--- src/rtl/mmio_bus_fabric.sv ---
// Single-master MMIO fabric: decodes a 3-bit slave index from the address, runs a
// chip-select handshake with wait/timeout, and keeps a sticky first-fault record.
module mmio_bus_fabric #(
  parameter int unsigned     NSLV     = 4,
  parameter int unsigned     DW       = 32,
  parameter int unsigned     AW       = 32,
  parameter int unsigned     SEL_LSB  = 12,
  parameter int unsigned     TIMEOUT  = 16,
  parameter logic [DW-1:0]   ERR_DATA = DW'(32'hDEADBEEF)
) (
  input  logic               clk,
  input  logic               reset,
  input  logic               m_req,
  input  logic               m_we,
  input  logic [AW-1:0]      m_addr,
  input  logic [DW-1:0]      m_wdata,
  output logic [DW-1:0]      m_rdata,
  output logic               m_ack,
  output logic               m_err,
  output logic [NSLV-1:0]    s_cs_n,
  output logic               s_we,
  output logic [11:0]        s_addr,
  output logic [DW-1:0]      s_wdata,
  input  logic [NSLV*DW-1:0] s_rdata,
  input  logic [NSLV-1:0]    s_ready,
  output logic               irq_err,
  output logic [AW-1:0]      err_addr,
  input  logic               err_clr
);

  localparam int unsigned CW = 8;
  localparam int unsigned IW = 3;

  typedef enum logic [1:0] {IDLE, ACCESS, RESP} state_e;

  state_e          state_q,    state_d;
  logic            we_q,       we_d;
  logic [AW-1:0]   addr_q,     addr_d;
  logic [DW-1:0]   wdata_q,    wdata_d;
  logic [IW-1:0]   idx_q,      idx_d;
  logic [NSLV-1:0] cs_n_q,     cs_n_d;
  logic [CW-1:0]   cnt_q,      cnt_d;
  logic            ack_q,      ack_d;
  logic            merr_q,     merr_d;
  logic [DW-1:0]   rdata_q,    rdata_d;
  logic            irq_q,      irq_d;
  logic [AW-1:0]   err_addr_q, err_addr_d;

  logic            sel_rdy;
  logic [DW-1:0]   sel_rdata;
  logic [IW-1:0]   idx_in;
  logic            new_err;
  logic [AW-1:0]   fault_addr;

  // Next-state and datapath for the transfer FSM and the sticky error record
  always_comb begin
    state_d    = state_q;
    we_d       = we_q;
    addr_d     = addr_q;
    wdata_d    = wdata_q;
    idx_d      = idx_q;
    cs_n_d     = cs_n_q;
    cnt_d      = cnt_q;
    ack_d      = 1'b0;
    merr_d     = 1'b0;
    rdata_d    = rdata_q;
    irq_d      = irq_q;
    err_addr_d = err_addr_q;
    new_err    = 1'b0;
    fault_addr = addr_q;
    idx_in     = m_addr[SEL_LSB +: IW];

    // Only the selected slave's ready and read data are looked at
    sel_rdy   = 1'b0;
    sel_rdata = '0;
    for (int unsigned i = 0; i < NSLV; i++) begin
      if (idx_q == IW'(i)) begin
        sel_rdy   = s_ready[i];
        sel_rdata = s_rdata[i*DW +: DW];
      end
    end

    unique case (state_q)
      IDLE: begin
        if (m_req) begin
          we_d    = m_we;
          addr_d  = m_addr;
          wdata_d = m_wdata;
          idx_d   = idx_in;
          if (32'(idx_in) < NSLV) begin
            for (int unsigned i = 0; i < NSLV; i++) begin
              cs_n_d[i] = (idx_in != IW'(i));
            end
            cnt_d   = '0;
            state_d = ACCESS;
          end else begin
            state_d    = RESP;
            ack_d      = 1'b1;
            merr_d     = 1'b1;
            new_err    = 1'b1;
            fault_addr = m_addr;
            if (!m_we) rdata_d = ERR_DATA;
          end
        end
      end
      ACCESS: begin
        if (sel_rdy) begin
          cs_n_d  = '1;
          state_d = RESP;
          ack_d   = 1'b1;
          if (!we_q) rdata_d = sel_rdata;
        end else if (cnt_q == CW'(TIMEOUT - 1)) begin
          cs_n_d  = '1;
          state_d = RESP;
          ack_d   = 1'b1;
          merr_d  = 1'b1;
          new_err = 1'b1;
          if (!we_q) rdata_d = ERR_DATA;
        end else begin
          cnt_d = cnt_q + CW'(1);
        end
      end
      RESP: begin
        state_d = IDLE;
      end
      default: begin
        state_d = IDLE;
        cs_n_d  = '1;
      end
    endcase

    // A new fault outranks a same-cycle clear; otherwise the first fault is kept
    if (new_err) begin
      irq_d = 1'b1;
      if (!irq_q || err_clr) err_addr_d = fault_addr;
    end else if (err_clr) begin
      irq_d = 1'b0;
    end
  end

  always_ff @(posedge clk or posedge reset) begin
    if (reset) begin
      state_q    <= IDLE;
      we_q       <= 1'b0;
      addr_q     <= '0;
      wdata_q    <= '0;
      idx_q      <= '0;
      cs_n_q     <= '1;
      cnt_q      <= '0;
      ack_q      <= 1'b0;
      merr_q     <= 1'b0;
      rdata_q    <= '0;
      irq_q      <= 1'b0;
      err_addr_q <= '0;
    end else begin
      state_q    <= state_d;
      we_q       <= we_d;
      addr_q     <= addr_d;
      wdata_q    <= wdata_d;
      idx_q      <= idx_d;
      cs_n_q     <= cs_n_d;
      cnt_q      <= cnt_d;
      ack_q      <= ack_d;
      merr_q     <= merr_d;
      rdata_q    <= rdata_d;
      irq_q      <= irq_d;
      err_addr_q <= err_addr_d;
    end
  end

  assign m_rdata  = rdata_q;
  assign m_ack    = ack_q;
  assign m_err    = merr_q;
  assign s_cs_n   = cs_n_q;
  assign s_we     = we_q;
  assign s_addr   = addr_q[11:0];
  assign s_wdata  = wdata_q;
  assign irq_err  = irq_q;
  assign err_addr = err_addr_q;

endmodule

--- config.mk ---
export PLATFORM = ihp-sg13g2
export DESIGN_NAME = mmio_bus_fabric
export DESIGN_NICKNAME = d
export VERILOG_FILES = /design/src/rtl/mmio_bus_fabric.sv
export SDC_FILE = /design/constraint.sdc
export NUM_CORES = 1
export LEC_CHECK = 0
export BUFFER_PORTS_ARGS = -buffer_cell sg13g2_buf_2
export CORE_ASPECT_RATIO = 0.9
export CORE_UTILIZATION = 40
export DETAILED_ROUTE_END_ITERATION = 12
export PLACE_DENSITY = 0.7
export SYNTH_ARGS = -nofsm -noshare
export SYNTH_HDL_FRONTEND = slang
export SYNTH_SLANG_ARGS = --single-unit
--- constraint.sdc ---
create_clock -name clk -period 3.1 [get_ports clk]
set_clock_uncertainty 0.15 [all_clocks]
set_input_delay 0.155 -clock clk [delete_from_list [all_inputs] [get_ports clk]]
set_output_delay 0.155 -clock clk [all_outputs]
set_load 0.01 [all_outputs]
**Word level (Yosys, flattened, before mapping)**

Cells that the tools add are included.

- Memory bits (read-only): 0
- Output and inout bits: 116
- Input port bits: 201
- RAM bits: 0
- Bits in latches: 0
- Logic and storage cells: 89
- Memories kept: 0
- Flip-flop bits (word level): 149

- Equal/unequal tests: 18
- Divide/modulo/power cells: 0
- Add/sub/neg operators: 1
- Muxes and demuxes: 43
- Bitwise gates (word level): 1
- Reduce and logical (&&, ||, !) cells: 13
- Magnitude comparators: 1
- Multipliers: 0
- Shifts and indexed selects: 0

Operators with widths:

| kind | count |
|---|---|
| $mux W32 | 14 |
| $pmux W32 S2 | 1 |
| $mux W8 | 4 |
| $mux W4 | 4 |
| $pmux W8 S2 | 1 |
| $ne A2 B2 Y1 const B | 6 |
| $pmux W4 S3 | 1 |
| $mux W1 | 11 |
| $ne A3 B3 Y1 const B | 3 |
| $add A8 B1 Y8 const B | 1 |
| $eq A8 B4 Y1 const B | 1 |
| $mux W2 | 4 |
| $reduce_and A7 Y1 | 1 |
| $eq A3 B2 Y1 const B | 2 |
| $ne A3 B2 Y1 const B | 2 |
| $reduce_and A2 Y1 | 3 |
| $reduce_and A5 Y1 | 1 |
| $pmux W1 S2 | 2 |
| $pmux W2 S2 | 1 |
| $reduce_and A4 Y1 | 1 |
| $reduce_bool A2 Y1 | 2 |
| $eq A3 B1 Y1 const B | 1 |
| $logic_not A3 Y1 | 1 |
| $lt A3 B3 Y1 const B | 1 |
| 8 further kinds | 8 |

**Logic depth before layout (Yosys ltp)**

Gate-level depths: netlist (run 1).

- Depth after elaboration: 8
- Mapped depth: 10
- Depth with buffers taken out: 5

**Least setup slack after synthesis (run 1)**

OpenSTA, ideal clock, no wires.

- Path kind: reg2reg
- Start point: register, netlist name addr_q[13]
- End point: register err_addr_q[12] (netlist: err_addr[12])
- Arrival time: 1.139 ns
- Required time: 2.827 ns
- Setup time: 0.123 ns
- Setup slack: 1.689 ns
- Period minus slack after synthesis: 1.411 ns
- Buffers on the path: 5
- Stages on the path, launching flop included: 11
- Cell sequence: dfrbpq_1 buf_8 mux2_1 a22oi_1 buf_2 nand4_1 buf_4 and2_1 buf_8 buf_16 a21oi_2

RTL lines:

| element | RTL line | source |
|---|---|---|
| end signal, assigned | 167 | `err_addr_q <= err_addr_d;` |
| end, declared | 47 | `logic [AW-1:0] err_addr_q, err_addr_d;` |

==> impl_metrics.env, run 1 <==
export IMPL_status="finished, violations left"
export IMPL_rrSetupSlack_ps=390
export IMPL_num_rows=44
export IMPL_place_inst=943
export IMPL_tns_ps=0
export IMPL_vdd_drop_max_mv=5.261
export IMPL_synth_area_leaders="dfrbpq_1, mux2_1, mux4_1"
export IMPL_grt_pass1_vias=6789
export IMPL_drt_total_wl_microns=36050
export IMPL_tap_cells=0
export IMPL_gp_congestion=0.5517
export IMPL_powerDensity_nw_per_um2=457.4
export IMPL_drc=0
export IMPL_clock_fmax_mhz=369.2
export IMPL_nets=1314
export IMPL_drt_wirelength_per_cell_microns=32.05
export IMPL_crit_path_frequent_cell="buf_1"
export IMPL_start_util_pct=41.29
export IMPL_clock_latency_ps=380
export IMPL_track_usage_pct=9.766
export IMPL_cts_root_buf="buf_8"
export IMPL_synth_largest_area_cell="dfrbpq_1"
export IMPL_max_slew_margin_pct=82.96
export IMPL_vias=6446
export IMPL_rsz0062_at_grt="false"
export IMPL_synth_area_sq_um=13020
export IMPL_synth_top_area_share_pct=54.93
export IMPL_syn_nets=810
export IMPL_n_antenna_cell=0
export IMPL_cts_max_path_buffers=3
export IMPL_finalCriticalPeriod_ps=2708
export IMPL_initialDrtViolationCount=293
export IMPL_cp_cell_sequence="buf_1, buf_1, buf_1, buf_1, buf_1, mux4_1, dlygate4sd3_1, a21oi_1, a21oi_1"
export IMPL_clk_pin_slew_worst_paths_ps=30
export IMPL_finalNonFillerCells=1125
export IMPL_grt_max_degree=17
export IMPL_antenna_left=0
export IMPL_core_area_sq_um=31530
export IMPL_cap_violations=0
export IMPL_worst_slew_pin_slew_ps=427.3
export IMPL_pin_count=317
export IMPL_path_class="flop to flop"
export IMPL_fp_dieH_microns=206.2
export IMPL_worst_ep_required_time_ps=3200
export IMPL_first_pass_iters=4
export IMPL_portBuffers=316
export IMPL_ys_types=31
export IMPL_worstPathArrival_ps=2810
export IMPL_crit_path_max_incr_delay_ps=400
export IMPL_grt_pass1_wl_microns=51420
export IMPL_cp_max_fo=8
export IMPL_r2r_end="m_rdata[9]"
export IMPL_antenna_found_initial=0
export IMPL_clock_sinks=146
export IMPL_cp_top_family="buffers and inverters"
export IMPL_ys_ff_latch=146
export IMPL_violations="max-fanout violations"
export IMPL_drive_gt1_share_pct=35.20
export IMPL_crit_buf_inv=6
export IMPL_end_kind="flop"
export IMPL_htreeDepth=5
export IMPL_p_leak_uw=0.9525
export IMPL_die_x_microns=225.2
export IMPL_viasPerCell=5.730
export IMPL_postSynthCellCount=609
export IMPL_maxSlewViolCount=0
export IMPL_worstHoldPathType="input pin to asynchronous set/reset pin"
export IMPL_ys_flop_type="dfrbpq_1"
export IMPL_synth_avg_cell_area_sq_um=21.38
export IMPL_synthToLayoutAreaGrowth_pct=48.16
export IMPL_dp_hpwl_microns=26930
export IMPL_grt_overflow=0
export IMPL_critPathLaunchType="flop"
export IMPL_finalSetupViolations=0
export IMPL_yosys_warnings=1
export IMPL_min_period_over_period_pct=87.37
export IMPL_final_hold_violation_count=0
export IMPL_final_util_pct=61.17
export IMPL_cts_buffers=49
export IMPL_synth_seq_area_share_pct=54.93
export IMPL_postCtsSetupBuffers=0
export IMPL_fanout_violations=1
export IMPL_cp_slowest_cell="dlygate4sd3_1"
export IMPL_r2r_cells=9
export IMPL_cts_tree="done"
export IMPL_die_area_sq_um=46420
export IMPL_regToRegStartpoint="addr_q[13]"
[worst register-to-register path: stages (launching register included)]
cell and delay (ps):
dfrbpq_1 200, buf_1 240, buf_1 330, buf_1 300, buf_1 330, buf_1 290, mux4_1 190, dlygate4sd3_1 400
a21oi_1 110, a21oi_1 50
[layout by cell type, fill, tap and decap left out, drive strengths merged]
cell         count
nand3            6
a21oi           83
and3             2
a21o            11
nor2b           11
dfrbpq         146
a221oi           1
inv             80
and2             5
mux4            32
nor4             3
dlygate4sd3    119
nor3             4
and4             1
o21ai           43
a22oi            1
mux2            68
nand2b           6
nand2           13
buf            439
nand3b           2
nand4            3
or4              1
or2             34
or3              1
nor2            10
[power breakdown]
part	switching [uW]	internal (uW)
registers	300	3610
logic	1130	1570
clock network	675	1540
[state kept, by name, indices dropped and copies added (netlist names)]
signal / flops
m_rdata: 32
s_cs_n: 4
err_addr: 32
m_ack: 1
s_we: 1
cnt_q: 8
s_wdata: 32
irq_err: 1
addr_q: 32
m_err: 1
state_q: 2
[how the worst max path moves through the flow]
| stage | from | end | cells past startpoint |
|---|---|---|---|
| final | addr_q[13] | m_rdata[9] | 9 |
| after global routing | addr_q[13] | m_rdata[9] | 9 |
| after CTS | addr_q[13] | m_rdata[10] | 9 |
| after detailed placement | addr_q[13] | m_rdata[6] | 8 |
| after global placement | addr_q[13] | m_rdata[3] | 8 |
| after floorplan | reset | addr_q[0] | 1 |
[final cells by class]
| cell class | instances | area, sq um |
|---|---|---|
| Clock inverter | 14 | 76.20 |
| Multi-Input combinational cell | 341 | 4852 |
| Fill cell | 1530 | 12240 |
| Timing Repair Buffer | 509 | 5347 |
| Sequential cell | 146 | 7152 |
| Clock buffer | 49 | 1504 |
| Inverter | 66 | 359.3 |
[cell usage after synthesis (9+ instances only)]
library cell	instances
dfrbpq_1	146
buf_2	12
or2_1	34
nor2b_1	11
mux4_1	32
mux2_1	68
a21o_1	11
o21ai_1	43
buf_1	29
a21oi_2	30
nand2_1	12
buf_4	9
nor2_1	10
a21oi_1	53
inv_1	66
[routing by layer]
metal | up-vias | share of wire, % | GRT usage (%) | wire length (microns)
Metal1 | 3263 | - | - | -
Metal2 | 3020 | 58 | 26.34 | 20770
Metal3 | 163 | 39 | 14.17 | 14020
Metal4 | 0 | 3.5 | 0 | 1268
Metal5 | - | 0 | 0 | 0
[cells by family after synthesis]
| kind of cell | synth area share [%] |
|---|---|
| AOI/OAI and AO/OA | 11.30 |
| DFF | 54.93 |
| muxes | 18.84 |
| buffers and inverters | 7.804 |
| and+or+nand+nor | 7.121 |
[through the flow]
stage	total power, uW	cell area [sq um]	hold WS [ps]	setup WS (ps)
2_1_floorplan	5530	13020	103.8	97.77
3_3_place_gp	6302	15770	126.2	935.2
3_5_place_dp	6348	15770	129.6	849.5
4_1_cts	8730	18880	0.1963	491.0
5_1_grt	9196	19290	1.593	308.5
6_report	8823	19290	7.413	391.6
[repair_timing]
action,CTS,global route
resized for setup,0,0
endpoints found under the hold margin,116,13
hold buffers,94,25
(Power assumes the default switching activity.)
==> run 2: changes to the inputs <==
--- a/config.mk
+++ b/config.mk
@@ -8,6 +8,7 @@
 export BUFFER_PORTS_ARGS = -buffer_cell sg13g2_buf_2
 export CORE_ASPECT_RATIO = 0.9
 export CORE_UTILIZATION = 40
+export CTS_BUF_LIST = sg13g2_buf_16
 export DETAILED_ROUTE_END_ITERATION = 12
 export PLACE_DENSITY = 0.7
 export SYNTH_ARGS = -nofsm -noshare
==> impl_metrics.env, run 2 (same netlist as run 1, synthesis figures left out) <==
export IMPL_regToRegStartpoint="addr_q[13]"
export IMPL_nets=1264
export IMPL_path_class="flop to flop"
export IMPL_worst_slew_pin_slew_ps=449.3
export IMPL_clock_sinks=146
export IMPL_cp_slowest_cell="buf_1"
export IMPL_crit_buf_inv=5
export IMPL_worst_ep_required_time_ps=3100
export IMPL_nFillCells=1549
export IMPL_grt_pass1_vias=6663
export IMPL_maxSlewViolCount=0
export IMPL_fp_dieH_microns=206.2
export IMPL_clock_fmax_mhz=435.1
export IMPL_crit_path_max_incr_delay_ps=330
export IMPL_viasPerCell=5.677
export IMPL_cts_buffers=49
export IMPL_status="finished, violations left"
export IMPL_fin_ws_ps=801.9
export IMPL_cp_max_fo=8
export IMPL_dp_hpwl_microns=26930
export IMPL_powerDensity_nw_per_um2=493.4
export IMPL_worstHoldPathType="input pin to flop"
export IMPL_layout_commonest_cell="buf_2"
export IMPL_clock_latency_ps=280
export IMPL_tns_ps=0
export IMPL_end_kind="flop"
export IMPL_cts_max_path_buffers=3
export IMPL_dpl_cell_area_sq_um=15770
export IMPL_drive_gt1_share_pct=36.84
export IMPL_tap_cells=0
export IMPL_r2r_end="m_rdata[1]"
export IMPL_most_common_layout_cells="buf_2, dfrbpq_1, inv_1"
export IMPL_first_pass_iters=4
export IMPL_die_x_microns=225.2
export IMPL_pin_count=317
export IMPL_num_rows=44
export IMPL_cp_cell_sequence="buf_1, buf_1, buf_1, buf_1, buf_1, mux4_1, a21oi_1, a21oi_1"
export IMPL_initialDrtViolationCount=223
export IMPL_crit_end="m_rdata[1]"
export IMPL_crit_start="addr_q[13]"
export IMPL_antenna_found_initial=0
export IMPL_final_area_sq_um=19190
export IMPL_gp_congestion=0.5517
export IMPL_drc=0
export IMPL_vias=6103
export IMPL_critPathLaunchType="flop"
export IMPL_violations="max-fanout violations"
export IMPL_grt_max_degree=17
export IMPL_vdd_drop_max_mv=4.469
export IMPL_drt_total_wl_microns=34430
export IMPL_min_period_over_period_pct=74.13
export IMPL_core_area_sq_um=31530
export IMPL_htreeDepth=5
export IMPL_rrSetupSlack_ps=800
export IMPL_drt_wirelength_per_cell_microns=32.03
export IMPL_rsz0062_at_grt="false"
export IMPL_crit_cells=8
export IMPL_fanout_violations=1
export IMPL_synthToLayoutAreaGrowth_pct=47.41
export IMPL_finalSetupViolations=0
export IMPL_cts_tree="done"
export IMPL_track_usage_pct=9.647
export IMPL_crit_path_frequent_cell="buf_1"
export IMPL_cts_root_buf="buf_16"
export IMPL_final_hold_violation_count=0
export IMPL_worstPathArrival_ps=2300
export IMPL_die_area_sq_um=46420
export IMPL_cp_top_family="buffers and inverters"
export IMPL_max_slew_margin_pct=82.08
export IMPL_finalCriticalPeriod_ps=2298
export IMPL_grt_overflow=0
export IMPL_clk_pin_slew_worst_paths_ps=20
export IMPL_r2r_cells=8
export IMPL_grt_pass1_wl_microns=50850
export IMPL_cap_violations=0
export IMPL_p_leak_uw=0.9589
export IMPL_n_antenna_cell=0
export IMPL_antenna_left=0
export IMPL_dp_slack_ps=849.5
export IMPL_start_util_pct=41.29
export IMPL_portBuffers=316
==> run 2: changes by cell type in the layout (fill, tap and decap cells not counted), sizes merged <==
cell / before / now
dlygate4sd3: 119 / 69
==> run 2: metrics by stage <==
step	util, %	std cells	total power, uW	hold WS [ps]
2_1_floorplan	-	609	5530	103.8
3_3_place_gp	50.00	943	6302	126.2
3_5_place_dp	50.00	943	6348	129.6
4_1_cts	60.86	1075	9515	55.95
5_1_grt	60.86	1075	9841	46.41
6_report	60.86	1075	9469	84.35
==> run 2: per-layer routing <==
layer | vias to the layer above | track usage (%) | wire length (microns)
Metal5 | - | 0 | 0
Metal4 | 0 | 0.1247 | 830
Metal3 | 88 | 14.24 | 13650
Metal2 | 2842 | 25.58 | 19950
Metal1 | 3173 | - | -
==> run 2: how the worst min path moves through the flow <==
| stage | depth (start not counted) | slack, ps | startpoint | end |
|---|---|---|---|---|
| floorplan | 2 | 100 | m_addr[12] | s_cs_n[1] |
| finish | 4 | 80 | s_rdata[41] | m_rdata[9] |
| CTS | 4 | 60 | s_rdata[50] | m_rdata[18] |
| global placement | 2 | 130 | m_rdata[27] | m_rdata[27] |
| detailed placement | 2 | 130 | m_rdata[30] | m_rdata[30] |
| global route | 4 | 50 | s_rdata[50] | m_rdata[18] |
==> run 2: what timing repair did <==
| action | CTS | global route |
|---|---|---|
| hold buffers | 69 | 0 |
| hold endpoints to repair | 101 | 0 |
| setup buffers | 0 | 0 |
| gates resized for setup | 0 | 0 |
| endpoints found under the setup margin | 0 | 0 |
==> run 2: worst register-to-register path, stage delays in order, from the launching register on <==
cell      delay, ps
dfrbpq_1        200
buf_1           230
buf_1           330
buf_1           300
buf_1           300
buf_1           280
mux4_1          190
a21oi_1         120
a21oi_1          70
==> run 2: layout make-up <==
type / instances / area, sq um / area share (%)
clock buffer: 49 / 2223 / 11.58
clock inverter: 14 / 76.20 / 0.3971
inverter: 66 / 359.3 / 1.872
multi-input combinational: 341 / 4852 / 25.28
sequential: 146 / 7152 / 37.27
timing repair buffer: 459 / 4531 / 23.61
==> run 2: power breakdown <==
| group | total (uW) | switching, uW | internal [uW] |
|---|---|---|---|
| clock network | 3090 | 785 | 2300 |
| logic | 2470 | 1090 | 1380 |
| registers | 3910 | 300 | 3610 |
| total | 9470 | 2180 | 7290 |
==> run 3: changes to the inputs <==
--- a/config.mk
+++ b/config.mk
@@ -10,7 +10,7 @@
 export CORE_UTILIZATION = 40
 export CTS_BUF_LIST = sg13g2_buf_16
 export DETAILED_ROUTE_END_ITERATION = 12
-export PLACE_DENSITY = 0.7
+export PLACE_DENSITY = 0.68
 export SYNTH_ARGS = -nofsm -noshare
 export SYNTH_HDL_FRONTEND = slang
 export SYNTH_SLANG_ARGS = --single-unit
==> constraint.sdc (replaced) <==
create_clock -name clk -period 2.35 [get_ports clk]
set_clock_uncertainty 0.15 [all_clocks]
set_input_delay 0.1175 -clock clk [delete_from_list [all_inputs] [get_ports clk]]
set_output_delay 0.1175 -clock clk [all_outputs]
set_load 0.01 [all_outputs]
==> impl_metrics.env, run 3 (same netlist as run 1, synthesis figures left out) <==
export IMPL_tap_cells=0
export IMPL_gp_congestion=0.5907
export IMPL_portBuffers=316
export IMPL_wl_metal2_microns=19870
export IMPL_cts_tree="done"
export IMPL_dp_hpwl_microns=26680
export IMPL_drc=0
export IMPL_track_usage_pct=9.530
export IMPL_grt_pass1_vias=6606
export IMPL_drive_gt1_share_pct=36.71
export IMPL_drt_wirelength_per_cell_microns=31.45
export IMPL_final_hold_violation_count=0
export IMPL_num_rows=44
export IMPL_hp_start="s_rdata[64]"
export IMPL_viasPerCell=5.603
export IMPL_cts_max_path_buffers=3
export IMPL_worstPathArrival_ps=1910
export IMPL_metal4_usage_pct=0.4988
export IMPL_cts_root_buf="buf_16"
export IMPL_tns_ps=0
export IMPL_drt_total_wl_microns=34190
export IMPL_worstHoldPathType="input pin to flop"
export IMPL_worst_slew_pin_slew_ps=321.3
export IMPL_grt_overflow=0
export IMPL_grt_pass1_wl_microns=50000
export IMPL_fp_dieH_microns=206.2
export IMPL_total_power_uw=12520
export IMPL_clock_latency_ps=280
export IMPL_n_antenna_cell=0
export IMPL_clk_pin_slew_worst_paths_ps=20
export IMPL_min_to="m_rdata[0]"
export IMPL_cap_violations=0
export IMPL_grt_max_degree=17
export IMPL_powerDensity_nw_per_um2=648.8
export IMPL_vdd_drop_max_mv=7.793
export IMPL_start_util_pct=41.29
export IMPL_most_common_layout_cells="buf_2, dfrbpq_1, buf_1"
export IMPL_r2r_cells=7
export IMPL_htreeDepth=5
export IMPL_regToRegStartpoint="addr_q[12]"
export IMPL_p_leak_uw=0.9518
export IMPL_nets=1276
export IMPL_core_area_sq_um=31530
export IMPL_fanout_violations=1
export IMPL_rsz0062_at_grt="false"
export IMPL_min_period_over_period_pct=80.45
export IMPL_violations="max-fanout violations"
export IMPL_worst_ep_required_time_ps=2360
export IMPL_grt_use_metal3_pct=13.65
export IMPL_post_cts_resized=0
export IMPL_pin_count=317
export IMPL_min_path_cells=4
export IMPL_cp_max_fo=8
export IMPL_layout_commonest_cell="buf_2"
export IMPL_die_area_sq_um=46420
export IMPL_synthToLayoutAreaGrowth_pct=48.16
export IMPL_die_x_microns=225.2
export IMPL_initialDrtViolationCount=218
export IMPL_postCtsSetupBuffers=0
export IMPL_finalSetupViolations=0
export IMPL_crit_start="addr_q[12]"
export IMPL_finalCriticalPeriod_ps=1891
export IMPL_grtUsagemetal2_pct=25.44
export IMPL_wl_metal4_microns=930
export IMPL_vias=6090
export IMPL_maxSlewViolCount=0
export IMPL_first_pass_iters=4
export IMPL_end_kind="flop"
export IMPL_clock_fmax_mhz=528.9
export IMPL_r2r_end="m_rdata[9]"
export IMPL_status="finished, violations left"
export IMPL_metal3_length_microns=13390
export IMPL_max_slew_margin_pct=87.19
export IMPL_clock_sinks=146
export IMPL_postCtsHoldBufs=69
export IMPL_grt_busiest_layer="Metal2"
export IMPL_critPathLaunchType="flop"
export IMPL_path_class="flop to flop"
export IMPL_antenna_found_initial=0
export IMPL_cts_buffers=49
export IMPL_antenna_left=0
export IMPL_rrSetupSlack_ps=460
==> run 3: changes by cell type in the layout (fill, tap and decap cells not counted), sizes merged <==
cell,previous run,this run
buf,439,451
==> run 3: through the flow <==
stage | util (%) | instances | cell area, sq um | worst slack [ps] | hold slack, ps
6_report | 61.17 | 1087 | 19290 | 459.4 | 38.98
3_3_place_gp | 50.31 | 955 | 15870 | 530.1 | 125.5
4_1_cts | 61.17 | 1087 | 19290 | 469.1 | 15.28
5_1_grt | 61.17 | 1087 | 19290 | 367.3 | 14.78
3_5_place_dp | 50.31 | 955 | 15870 | 474.2 | 131.0
2_1_floorplan | - | 609 | 13020 | 603.8 | 66.33
==> run 3: worst max-delay path: stages, from the launching register on <==
cell and delay, ps:
dfrbpq_1 190, buf_1 180, buf_1 290, buf_1 250, buf_1 280, mux4_1 300, a21oi_1 90, a21oi_1 40
==> run 3: layout make-up <==
| cell class | instances | area [sq um] |
|---|---|---|
| Clock buffer | 49 | 2223 |
| Clock inverter | 14 | 76.20 |
| Fill cell | 1556 | 12240 |
| Inverter | 66 | 361.1 |
| Multi-Input combinational cell | 341 | 4852 |
| Sequential cell | 146 | 7152 |
| Timing Repair Buffer | 471 | 4627 |
==> run 3: how the worst max path moves through the flow <==
| stage | end | slack, ps | cells after the start |
|---|---|---|---|
| after floorplan | addr_q[0] | 600 | 1 |
| after global placement | m_rdata[6] | 530 | 7 |
| after detailed placement | m_rdata[9] | 470 | 7 |
| after CTS | m_rdata[9] | 470 | 7 |
| after global routing | m_rdata[13] | 370 | 8 |
| final | m_rdata[9] | 460 | 7 |
==> run 3: report_power, final <==
group | internal (uW) | switching, uW | total, uW
Sequential | 4760 | 386 | 5150
Combinational | 1840 | 1440 | 3280
Clock | 3030 | 1050 | 4090
==> run 3: layer usage <==
layer / vias to the layer above / share of wire, %
Metal5: - / 0
Metal2: 2801 / 58
Metal4: 0 / 2.7
Metal3: 91 / 39
Metal1: 3198 / -
